==> src/rtl/persistencia_temp.sv <==
// persistencia_temp: registers validated temperature samples, classifies them
// as BAJO/NORMAL/ALTO, counts consecutive same-band out-of-range samples and
// flags persistence; a watchdog flags a silent sensor.
// Ports:
//   clk, rst        - clock, synchronous active-high reset
//   muestra_valida  - one-cycle strobe qualifying temp_muestra
//   temp_muestra    - signed 11-bit scaled sample
//   temp_registrado - last accepted sample
//   persistencia    - out-of-range held for N_MUESTRAS samples
//   banda           - 00 NORMAL, 01 BAJO, 10 ALTO
//   contador        - consecutive same-band out-of-range count
//   sensor_falla    - no valid sample for TIMEOUT_CICLOS cycles
module persistencia_temp #(
    parameter int TEMP_BAJO      = 180,
    parameter int TEMP_ALTO      = 259,
    parameter int N_MUESTRAS     = 8,
    parameter int CNT_W          = 4,
    parameter int TIMEOUT_CICLOS = 1000
) (
    input  logic               clk,
    input  logic               rst,
    input  logic               muestra_valida,
    input  logic signed [10:0] temp_muestra,
    output logic signed [10:0] temp_registrado,
    output logic               persistencia,
    output logic [1:0]         banda,
    output logic [CNT_W-1:0]   contador,
    output logic               sensor_falla
);

    localparam int WD_W = $clog2(TIMEOUT_CICLOS + 1);

    localparam logic signed [10:0] LIM_BAJO = 11'(TEMP_BAJO);
    localparam logic signed [10:0] LIM_ALTO = 11'(TEMP_ALTO);

    localparam logic [CNT_W:0]   N_EXT  = (CNT_W + 1)'(N_MUESTRAS);
    localparam logic [WD_W-1:0]  WD_MAX = WD_W'(TIMEOUT_CICLOS);

    localparam logic [1:0] B_NORMAL = 2'b00;
    localparam logic [1:0] B_BAJO   = 2'b01;
    localparam logic [1:0] B_ALTO   = 2'b10;

    typedef enum logic [1:0] {
        REPOSO,
        CONTANDO,
        PERSISTE
    } estado_t;

    estado_t          state_q, state_d;
    logic [1:0]       banda_q, banda_d;
    logic [CNT_W-1:0] cnt_q, cnt_d;
    logic [1:0]       clase;
    logic [CNT_W:0]   cnt_inc;
    estado_t          primer_estado;

    logic [WD_W-1:0]  wd_q, wd_d;

    // Classification: both limits are NORMAL, compare is signed.
    always_comb begin
        clase = B_NORMAL;
        if (temp_muestra < LIM_BAJO) begin
            clase = B_BAJO;
        end else if (temp_muestra > LIM_ALTO) begin
            clase = B_ALTO;
        end
    end

    // One bit wider so a count at the top of the range cannot wrap.
    assign cnt_inc = {1'b0, cnt_q} + (CNT_W + 1)'(1);

    // State entered by the first sample of a new out-of-range run.
    assign primer_estado = (N_EXT == (CNT_W + 1)'(1)) ? PERSISTE : CONTANDO;

    always_comb begin
        state_d = state_q;
        banda_d = banda_q;
        cnt_d   = cnt_q;
        if (muestra_valida) begin
            banda_d = clase;
            if (clase == B_NORMAL) begin
                state_d = REPOSO;
                cnt_d   = '0;
            end else if (state_q != REPOSO && clase == banda_q) begin
                if (cnt_inc >= N_EXT) begin
                    state_d = PERSISTE;
                end else begin
                    state_d = CONTANDO;
                end
                // Saturate at N_MUESTRAS once persistence is reached.
                if ({1'b0, cnt_q} < N_EXT) begin
                    cnt_d = cnt_inc[CNT_W-1:0];
                end
            end else begin
                // New run: from REPOSO or after a BAJO<->ALTO flip.
                state_d = primer_estado;
                cnt_d   = CNT_W'(1);
            end
        end
    end

    // Watchdog: cleared by every strobe, saturating otherwise.
    always_comb begin
        wd_d = wd_q;
        if (muestra_valida) begin
            wd_d = '0;
        end else if (wd_q != WD_MAX) begin
            wd_d = wd_q + WD_W'(1);
        end
    end

    always_ff @(posedge clk) begin
        if (rst) begin
            state_q         <= REPOSO;
            banda_q         <= B_NORMAL;
            cnt_q           <= '0;
            temp_registrado <= '0;
            wd_q            <= '0;
            sensor_falla    <= 1'b0;
        end else begin
            state_q <= state_d;
            banda_q <= banda_d;
            cnt_q   <= cnt_d;
            wd_q    <= wd_d;
            if (muestra_valida) begin
                temp_registrado <= temp_muestra;
            end
            // A strobe always wins over a firing watchdog.
            sensor_falla <= !muestra_valida && (wd_d == WD_MAX);
        end
    end

    assign persistencia = (state_q == PERSISTE);
    assign banda        = banda_q;
    assign contador     = cnt_q;

endmodule

==> config.mk <==
export PLATFORM = asap7
export DESIGN_NAME = persistencia_temp
export DESIGN_NICKNAME = d
export VERILOG_FILES = /design/src/rtl/persistencia_temp.sv
export SDC_FILE = /design/constraint.sdc
export NUM_CORES = 1
export LEC_CHECK = 0
export ABC_AREA = 1
export BUFFER_PORTS_ARGS = -buffer_cell BUFx2_ASAP7_75t_R
export CAP_MARGIN = 0
export CORE_AREA = 1.2 1.2 7.8 8
export CORNER = BC
export CTS_CLUSTER_SIZE = 40
export DETAILED_ROUTE_END_ITERATION = 6
export DIE_AREA = 0 0 9 9.2
export HOLD_SLACK_MARGIN = 5.0
export PLACE_DENSITY = 0.78
export REMOVE_ABC_BUFFERS = 1
export SKIP_CTS_REPAIR_TIMING = 1
export SYNTH_ARGS = -nofsm -noshare
export SYNTH_HDL_FRONTEND = slang
export SYNTH_SLANG_ARGS = --single-unit
==> constraint.sdc <==
# times in ps, capacitances in fF
create_clock -name clk -period 206 [get_ports clk]
set_input_delay 51.5 -clock clk [delete_from_list [all_inputs] [get_ports clk]]
set_output_delay 51.5 -clock clk [all_outputs]
set_load 2 [all_outputs]
==> metrics.txt, run 1 <==
status completed; max cap viols 0; Clock Tree Buf Depth 2; Final setup viols 0; Final period util 91.47%; Compound-Gate Fraction of Synth Area 18.79%; XOR/XNOR Fraction of Synth Area 4.254%; Place WS -6.211 ps; port buffer count 32; post-synthesis simple-gate area fraction 30.10%; chip height 9.200 µm; Syn Inst Count 182; CP Capture Type flop; hold path start temp_muestra[1]; Pwr Density roughly 17000 nW/µm²; dpl cell area 27.08 µm²; crit path max fanout 3; Hold Crit Depth 2; ant diodes 0; first-pass GRT wire length slightly below 700 µm; antenna viol nets, final 0; DR WL/cell 1.467 µm; Worst path max stage delay 48 ps; I/O pin count 33; Worst R2R Path Depth 9; worst r2r dst wd_q[9]$_SDFF_PP0_; RSZ-0062 raised after global routing no; gpl congestion roughly 0.5; Clock Latency Late Sink ~36 ps; M2 WL ~130 µm; Crit path required time 234 ps; Pins Over Slew Limit 0; Slew headroom 83.70%; Vias/cell 5.774; grt total ovfl 0; Routed WL 402 µm; reg2reg setup slack ~18 ps; Max VDD drop 0.003062 V; sequential element share of the synthesized area 38.10%; synth warn 1; largest family of logic cells by synthesized area simple AND/OR/NAND/NOR gates; routed vias 1582; Layout fillers 243; M3 wire length 226 µm; clk sinks 30; Layout Skew 2.724 ps; Die Area 82.80 µm²; drt drc 0; Slowest cell on crit path DFFHQNx1; slack of the critical path 17.58 ps; overall routing resource usage 6.500%; fmax 5307 MHz; CTS Buf Count 5; Arr. time, crit path 216 ps; Reg clk slew, reported paths 21 ps; Leak Pwr ~0.016 µW; reg2reg start wd_q[0]$_SDFF_PP0_; # rows 24; fin nets between 200 and 250; crit path kind flop to flop; share of post-route cells with drive strength above 1 37.17%; Synth-to-Final Area Change 21.34%; synthesis-stage register bit count 30; Placeable Area 42.34 µm²; hpwl dp 333.9 µm; M4 wire length 22 µm; worst path cell trace NOR2x2, AND2x4, NAND2x2, NOR2x2, AND3x4, NAND2x2, OR2x2, XOR2x1, NOR2x1; DR iter-0 viols 8; Detailed Routing Iterations Pass 1 3; final worst path period need 188.4 ps; worst hold endpoint temp_registrado[1]$_SDFFE_PP0P_; Worst-Margin Slew 52.16 ps; CTS tree done; worst min path class primary input to flop; multi-input logic area 12.20 µm²; chip width 9 µm; largest net degree at the start of global routing 14; final hold viol count 0; post-synthesis adder-cell area fraction 0%; starting density of the core 54.23%; crit path launch type flop; post-synthesis area per instance 0.1262 µm²; htree depth 2; Root Driver BUFx2; Design Area, Final roughly 28 µm²; mapped cell area 22.96 µm²; number of global-route vias before repair 1586; Yosys cell types 30; Util after Layout 65.81%; Reg area 8.748 µm²
## critical path, delay by kind of cell, from the launching register on
family	cells	cell delay (ps)
AND/OR/NAND/NOR	8	110
XOR/XNOR	1	19
flip-flops	1	48
## cell usage in the layout (no fill, tap or decap), types with 3 or more instances in the layout
master | netlist | layout
NAND2x2 | 4 | 4
AND2x2 | 11 | 11
AO22x1 | 12 | 12
OA21x2 | 3 | 3
OAI21x1 | 9 | 9
NOR2x2 | 6 | 6
BUFx2 | 2 | 38
INVx1 | 38 | 38
XOR2x2 | 3 | 3
BUFx3 | 1 | 7
DFFHQNx1 | 30 | 30
AO21x1 | 4 | 4
NOR2x1 | 24 | 24
AOI21x1 | 5 | 5
NAND2x1 | 8 | 8
## per-stage QoR
| step | total power, µW | instances | setup TNS [ps] | hold WS, ps |
|---|---|---|---|---|
| global placement | 315.2 | 266 | -10.78 | 36.33 |
| finish | 466.6 | 274 | 0 | 24.84 |
| global route | 480.9 | 274 | 0 | 21.97 |
| floorplan | 289.9 | 179 | 0 | 35.06 |
| CTS | 469.7 | 274 | 0 | 23.93 |
| detailed placement | 316.8 | 266 | -20.05 | 36.97 |
## state kept, by name, summed over array words and instances (netlist names)
signal,count
contador,4
temp_registrado,11
wd_q,10
state_q,2
sensor_falla,1
banda,2
## report_power, final
group	internal (µW)	switching [µW]	leakage, µW	total, µW
Combinational	33.0	43.0	0.0108	76.0
Sequential	227	5.00	0.00489	232
Clock	82.9	75.5	0.000576	158
Total	343	124	0.0163	467
## logic make-up after synthesis
logic type,Yosys count
buffers and inverters,43
DFF,30
xor gates and xnor gates,6
and+or+nand+nor,66
AOI/OAI and AO/OA,37
## Yosys cell counts
| library cell | count | area (µm²) |
|---|---|---|
| INVx1 | 38 | 1.662 |
| DFFHQNx1 | 30 | 8.748 |
| NOR2x1 | 24 | 2.100 |
| AO22x1 | 12 | 1.575 |
| AND2x2 | 11 | 0.9623 |
| OAI21x1 | 9 | 1.050 |
| NAND2x1 | 8 | 0.6998 |
| NOR2x2 | 6 | 0.8748 |
| AOI21x1 | 5 | 0.5832 |
| AO21x1 | 4 | 0.3499 |
| NAND2x2 | 4 | 0.5832 |
| OA21x2 | 3 | 0.3062 |
| XOR2x2 | 3 | 0.4811 |
| AND2x4 | 2 | 0.2916 |
| AND3x1 | 2 | 0.1750 |
| AO32x1 | 2 | 0.2333 |
| BUFx2 | 2 | 0.1458 |
| INVx2 | 2 | 0.1166 |
| NAND3x1 | 2 | 0.3208 |
| NOR3x1 | 2 | 0.3208 |
| XNOR2x2 | 2 | 0.3208 |
| AND3x4 | 1 | 0.2041 |
| AND4x1 | 1 | 0.1021 |
| AO21x2 | 1 | 0.1021 |
| BUFx3 | 1 | 0.08748 |
| OA211x2 | 1 | 0.1166 |
| OR2x2 | 1 | 0.08748 |
| OR3x1 | 1 | 0.08748 |
| OR4x1 | 1 | 0.1021 |
| XOR2x1 | 1 | 0.1750 |
## layer usage
| metal | vias up | GRT usage (%) | share of wire (%) |
|---|---|---|---|
| M7 | - | 0 | 0 |
| M6 | 0 | 0 | 0 |
| M5 | 0 | 2.962 | 6.0 |
| M4 | 32 | 2.685 | 5.5 |
| M3 | 62 | 14.31 | 56 |
| M2 | 835 | 11.40 | 32 |
| M1 | 653 | - | - |
## worst max path at each step
stage,start,end,slack (ps),depth (start not counted)
floorplan,temp_muestra[8],contador[0]$_SDFFE_PP0P_,16,10
global placement,temp_muestra[2],contador[0]$_SDFFE_PP0P_,-4,11
detailed placement,temp_muestra[2],contador[0]$_SDFFE_PP0P_,-6,11
CTS,wd_q[0]$_SDFF_PP0_,wd_q[9]$_SDFF_PP0_,18,9
global route,wd_q[0]$_SDFF_PP0_,wd_q[9]$_SDFF_PP0_,13,9
finish,wd_q[0]$_SDFF_PP0_,wd_q[9]$_SDFF_PP0_,18,9
## final cells by class
class,instances,area share (%)
multi-input combinational,109,43.80
sequential,30,31.40
timing repair buffer,39,10.57
inverter,40,6.384
tap,48,5.024
clock buffer,8,2.826
Note: power is estimated with default switching activity, not from simulation.
==> inputs of run 2 (changes only) <==
--- a/config.mk
+++ b/config.mk
@@ -8,13 +8,13 @@
 export ABC_AREA = 1
 export BUFFER_PORTS_ARGS = -buffer_cell BUFx2_ASAP7_75t_R
 export CAP_MARGIN = 0
-export CORE_AREA = 1.2 1.2 7.8 8
+export CORE_AREA = 1.2 1.2 8.7 8.9
 export CORNER = BC
 export CTS_CLUSTER_SIZE = 40
 export DETAILED_ROUTE_END_ITERATION = 6
-export DIE_AREA = 0 0 9 9.2
+export DIE_AREA = 0 0 9.9 10.1
 export HOLD_SLACK_MARGIN = 5.0
-export PLACE_DENSITY = 0.78
+export RECOVER_POWER = 25
 export REMOVE_ABC_BUFFERS = 1
 export SKIP_CTS_REPAIR_TIMING = 1
 export SYNTH_ARGS = -nofsm -noshare
==> run 2 against run 1 <==
Against the previous run: register-to-register slack hardly changed; largest cell class unchanged; sequential cell count unchanged; non-clock buffer count decreased by 1; power up 5.1%; clock skew grew 0.067 ps; critical path depth unchanged; routed wire length shrank 1.5%; largest power group unchanged; die area up 21%; fmax up 0.60%; sequential share of layout area fell by 0.20 points.
==> metrics.txt, run 2 (synthesis results as in run 1) <==
first-pass GRT wire length 668 µm (-2.5%); starting density of the core 42.27% (-12 points); share of post-route cells with drive strength above 1 36.89% (-0.28 points); Arr. time, crit path 217 ps (about the same); Worst-Margin Slew 51.52 ps (-0.6360 ps); most frequent cells in the layout 39 x BUFx2, 38 x INVx1, 30 x DFFHQNx1; I/O pin count 33 (unchanged); CTS Buf Count 5 (unchanged); top sig layer M5; port buffer count 32 (unchanged); largest net degree at the start of global routing 14 (unchanged); worst r2r dst wd_q[9]$_SDFF_PP0_; overall routing resource usage 5.248% (-1.3 points); Leak Pwr 0.01631 µW (about the same); Max VDD drop 0.003170 V (+3.5%); hpwl dp 318.9 µm (-4.5%); worst path cell trace NOR2x2, AND2x4, NAND2x2, NOR2x2, AND3x4, NAND2x2, OR2x2, XOR2x1, NOR2x1; Setup crit end wd_q[9]$_SDFF_PP0_; Routed WL 396 µm (-1.5%); Tot Pwr 490.4 µW (+5.1%); crit path from wd_q[0]$_SDFF_PP0_; fin nets 238 (-0.42%); most common cell after layout, fill and taps aside BUFx2; clk sinks 30 (unchanged); Largest register FFs 11 (unchanged); Largest Register temp_registrado; Worst R2R Path Depth 9 (unchanged); slack of the critical path 18.70 ps (+1.121 ps); number of global-route vias before repair 1564 (-1.4%); Worst path max stage delay 49 ps (about the same); ant diodes 0 (unchanged); worst min path class primary input to flop; DR WL/cell 1.419 µm (-3.3%); Reg clk slew, reported paths 24 ps (+3 ps); Place WS -6.890 ps (-0.6791 ps); # rows 27 (+13%); max cap viols 0 (unchanged); RSZ-0062 raised after global routing no; Die Area 99.99 µm² (+21%); crit path kind flop to flop; drt drc 0 (unchanged); reg2reg start wd_q[0]$_SDFF_PP0_; Crit path required time 236 ps (+2 ps); M4 wire length 23 µm (+4.5%); DR iter-0 viols 6 (-2); Final setup viols 0 (unchanged); crit path max fanout 3 (unchanged); chip width 9.900 µm (+10%); Pwr Density 17490 nW/µm² (+4.5%); Root Driver BUFx2; Detailed Routing Iterations Pass 1 2 (-1); Clock Tree Buf Depth 2 (unchanged); M3 wire length 192 µm (-15%); Layout fillers 300 (+23%); Vias/cell 5.444 (-5.7%); Slowest cell on crit path DFFHQNx1; Layout Skew 2.791 ps (+0.06687 ps); htree depth 2 (unchanged); Final period util 90.92% (-0.54 points); crit path launch type flop; CP Capture Type flop; Clock Latency Late Sink 38 ps (about the same); Slew headroom 83.90% (+0.20 points); gpl congestion 0.5269 (+7.0%); Synth-to-Final Area Change 22.10%; status completed; final hold viol count 0 (unchanged); fmax 5339 MHz (+0.60%); Pins Over Slew Limit 0 (unchanged); grt total ovfl 0 (unchanged); chip height 10.10 µm (+9.8%); antenna viol nets, final 0 (unchanged); CTS tree done; final worst path period need 187.3 ps (-1.121 ps); Hold Crit Depth 2 (unchanged); M2 WL 149 µm (+16%); Placeable Area 54.33 µm² (+28%); routed vias 1519 (-4.0%); reg2reg setup slack 19 ps (about the same)
[run 2: cell count changes in the layout (fill, tap and decap cells not counted), sizes merged]
cell	previous run	this run
INV	40	41
BUF	47	45
[run 2: worst min path at each step]
| stage | slack, ps | start | end |
|---|---|---|---|
| 4_1_cts | 22 | temp_muestra[0] | temp_registrado[0]$_SDFFE_PP0P_ |
| 3_3_place_gp | 38 | state_q[0]$_SDFFE_PP0P_ | state_q[0]$_SDFFE_PP0P_ |
| 2_1_floorplan | 35 | state_q[0]$_SDFFE_PP0P_ | state_q[0]$_SDFFE_PP0P_ |
| 6_report | 23 | temp_muestra[0] | temp_registrado[0]$_SDFFE_PP0P_ |
| 5_1_grt | 21 | temp_muestra[0] | temp_registrado[0]$_SDFFE_PP0P_ |
| 3_5_place_dp | 37 | state_q[0]$_SDFFE_PP0P_ | state_q[0]$_SDFFE_PP0P_ |
[run 2: routing by layer]
| metal | GRT usage [%] | vias up |
|---|---|---|
| M1 | - | 650 |
| M2 | 10.25 | 790 |
| M3 | 10.42 | 50 |
| M4 | 2.258 | 29 |
| M5 | 2.819 | 0 |
| M6 | 0 | 0 |
| M7 | 0 | - |
[run 2: layout make-up]
cell class / instances / area (µm²) / share of cell area (%)
multi-input combinational: 109 / 12.20 / 43.53
timing repair buffer: 38 / 2.829 / 10.09
sequential: 30 / 8.748 / 31.20
inverter: 40 / 1.779 / 6.344
tap: 54 / 1.575 / 5.616
clock buffer: 7 / 0.8311 / 2.964
clock inverter: 1 / 0.07290 / 0.2600
[run 2: stage by stage]
stage	hold WS, ps	std cells	utilization [%]	instance area (µm²)	TNS, ps
floorplan	35.06	179	-	22.73	0
global placement	37.65	271	50.00	27.16	-13.96
detailed placement	36.94	271	50.00	27.16	-20.63
CTS	22.31	279	51.66	28.07	0
global route	20.65	279	51.61	28.04	0
finish	23.31	279	51.61	28.04	0
[run 2: critical path: cells and delay by family (launching register included)]
family        cells  cell delay [ps]
xor+xnor          1               19
flops             1               49
simple gates      8              109
[run 2: report_power, final]
part	internal, µW	leakage, µW	switching (µW)
clock	101	0.000723	83.3
combinational	32.2	0.0107	42.4
sequential	227	0.00489	5.02
==> inputs of run 3 (changes only) <==
--- a/config.mk
+++ b/config.mk
@@ -8,12 +8,13 @@
 export ABC_AREA = 1
 export BUFFER_PORTS_ARGS = -buffer_cell BUFx2_ASAP7_75t_R
 export CAP_MARGIN = 0
-export CORE_AREA = 1.2 1.2 8.7 8.9
+export CORE_AREA = 1.2 1.2 7.8 8
 export CORNER = BC
 export CTS_CLUSTER_SIZE = 40
 export DETAILED_ROUTE_END_ITERATION = 6
-export DIE_AREA = 0 0 9.9 10.1
+export DIE_AREA = 0 0 9 9.2
 export HOLD_SLACK_MARGIN = 5.0
+export PLACE_DENSITY = 0.78
 export RECOVER_POWER = 25
 export REMOVE_ABC_BUFFERS = 1
 export SKIP_CTS_REPAIR_TIMING = 1
==> constraint.sdc (replaced) <==
# times in ps, capacitances in fF
create_clock -name clk -period 206 [get_ports clk]
set_input_delay 51.5 -clock clk [delete_from_list [all_inputs] [get_ports clk]]
set_output_delay 51.5 -clock clk [all_outputs]
set_load 5 [all_outputs]
==> run 3 against run 2 <==
Against the previous run: sequential share of layout area grew 0.23 points; highest routed layer unchanged; routed wire length is 1.3% higher; die area fell by 17%; largest cell class unchanged; non-clock buffer count up 1; critical endpoint unchanged.
==> metrics.txt, run 3 (synthesis results as in run 1) <==
Largest register FFs 11 (unchanged); part of the power in combinational logic 17.6% (+2.4 points); reg2reg setup slack 18 ps (about the same); number of global-route vias before repair 1586 (+1.4%); Vias/cell 5.770 (+6.0%); Routed WL 401 µm (+1.3%); Slew headroom 83.68% (-0.22 points); Tot Pwr 474.1 µW (-3.3%); share of post-route cells with drive strength above 1 37.17% (+0.28 points); ant diodes 0 (unchanged); Clock Tree Buf Depth 2 (unchanged); largest net degree at the start of global routing 14 (unchanged); overall routing resource usage 6.500% (+1.3 points); RSZ-0062 raised after global routing no; clk sinks 30 (unchanged); slack of the critical path 17.58 ps (-1.122 ps); final hold viol count 0 (unchanged); CTS tree done; Reg clk slew, reported paths 21 ps (-3 ps); port buffer count 32 (unchanged); Hold Crit Depth 2 (unchanged); drt drc 0 (unchanged); crit path kind flop to flop; Final setup viols 0 (unchanged); Root Driver BUFx2; # rows 24 (-11%); Synth-to-Final Area Change 21.21%; chip width 9 µm (-9.1%); status completed; CP Capture Type flop; CTS Buf Count 5 (unchanged); Clock Latency Late Sink 36 ps (about the same); worst hold endpoint temp_registrado[1]$_SDFFE_PP0P_; gpl congestion 0.4923 (-6.6%); I/O pin count 33 (unchanged); worst min path class primary input to flop; fmax 5307 MHz (-0.60%); chip height 9.200 µm (-8.9%); Pwr Density 17030 nW/µm² (-2.6%); P_sw 131.2 µW (+0.35%); Worst-Margin Slew 52.23 ps (+0.7088 ps); crit path max fanout 3 (unchanged); antenna viol nets, final 0 (unchanged); crit path launch type flop; Util after Layout 65.74% (+14 points); Sequential Power Share 49.0% (+1.7 points); Layout Skew 2.723 ps (-0.06762 ps); most common cell after layout, fill and taps aside BUFx2; grt total ovfl 0 (unchanged); fin nets 239 (+0.42%); most frequent cells in the layout 40 x BUFx2, 38 x INVx1, 30 x DFFHQNx1; Detailed Routing Iterations Pass 1 3 (+1); Final period util 91.47% (+0.54 points); Largest Register temp_registrado; DR WL/cell 1.464 µm (+3.1%); hold path start temp_muestra[1]; reg2reg start wd_q[0]$_SDFF_PP0_; Worst R2R Path Depth 9 (unchanged); Internal Power 342.9 µW (-4.7%); first-pass GRT wire length 685 µm (+2.5%); Max VDD drop 0.003072 V (-3.1%); hpwl dp 333.9 µm (+4.7%); worst r2r dst wd_q[9]$_SDFF_PP0_; DR iter-0 viols 8 (+2); max cap viols 0 (unchanged); Pins Over Slew Limit 0 (unchanged); htree depth 2 (unchanged); Die Area 82.80 µm² (-17%); Crit path required time 234 ps (-2 ps); Placeable Area 42.34 µm² (-22%); sw frac 27.68% (+1.0 points); routed vias 1581 (+4.1%); Clk pwr share 33.4% (-4.1 points); Place WS -6.211 ps (+0.6791 ps); final worst path period need 188.4 ps (+1.122 ps); Arr. time, crit path 216 ps (about the same); Leak Pwr 0.01626 µW (-0.34%); starting density of the core 54.23% (+12 points)
==> run 3: cell types whose count changed in the layout (fill, tap and decap cells not counted) <==
cell / previous run / this run
BUFx3: 4 / 5
BUFx12: 2 / 1
BUFx2: 39 / 40
INVx3: 1 / 0
BUFx4f: 0 / 1
==> run 3: layout make-up <==
class | count | area [µm²]
clock buffers | 8 | 0.7873
fillers | 245 | 14.51
inverters | 40 | 1.779
multi-input cells | 109 | 12.20
flip-flops and latches | 30 | 8.748
well taps | 48 | 1.400
repair buffers | 39 | 2.916
==> run 3: power by group through the flow <==
stage | Clock (µW) | Combinational, µW | Sequential [µW]
2_1_floorplan | 0 | 57.6 | 240
3_3_place_gp | 0 | 82.7 | 240
3_5_place_dp | 0 | 84.1 | 241
4_1_cts | 161 | 84.5 | 232
5_1_grt | 168 | 87.6 | 232
6_report | 158 | 83.6 | 232
==> run 3: critical path: stages, from the launching register on <==
cell	delay, ps
DFFHQNx1	48
NOR2x2	14
AND2x4	17
NAND2x2	9
NOR2x2	10
AND3x4	22
NAND2x2	8
OR2x2	22
XOR2x1	19
NOR2x1	9
==> run 3: worst max-delay path by stage <==
stage / start / endpoint / slack, ps / depth (start not counted)
after CTS: wd_q[0]$_SDFF_PP0_ / wd_q[9]$_SDFF_PP0_ / 18 / 9
after global placement: temp_muestra[2] / contador[0]$_SDFFE_PP0P_ / -4 / 11
after floorplan: temp_muestra[8] / contador[0]$_SDFFE_PP0P_ / 16 / 10
after detailed placement: temp_muestra[2] / contador[0]$_SDFFE_PP0P_ / -6 / 11
after global routing: wd_q[0]$_SDFF_PP0_ / wd_q[9]$_SDFF_PP0_ / 13 / 9
final: wd_q[0]$_SDFF_PP0_ / wd_q[9]$_SDFF_PP0_ / 18 / 9
==> run 3: per-layer routing <==
layer	wire length, µm	vias to the layer above	global-route usage, %
M1	-	653	-
M2	128	834	11.40
M3	226	62	14.31
M4	22	32	2.685
M5	24	0	2.962
M6	0	0	0
M7	0	-	0
==> run 3: through the flow <==
step / setup TNS (ps) / hold WS, ps / instance area (µm²) / cells
after floorplan: 0 / 35.06 / 22.73 / 179
after global placement: -10.78 / 36.33 / 27.08 / 266
after detailed placement: -20.05 / 36.97 / 27.08 / 266
after CTS: 0 / 23.93 / 27.86 / 274
after global routing: 0 / 21.97 / 27.83 / 274
final: 0 / 24.84 / 27.83 / 274
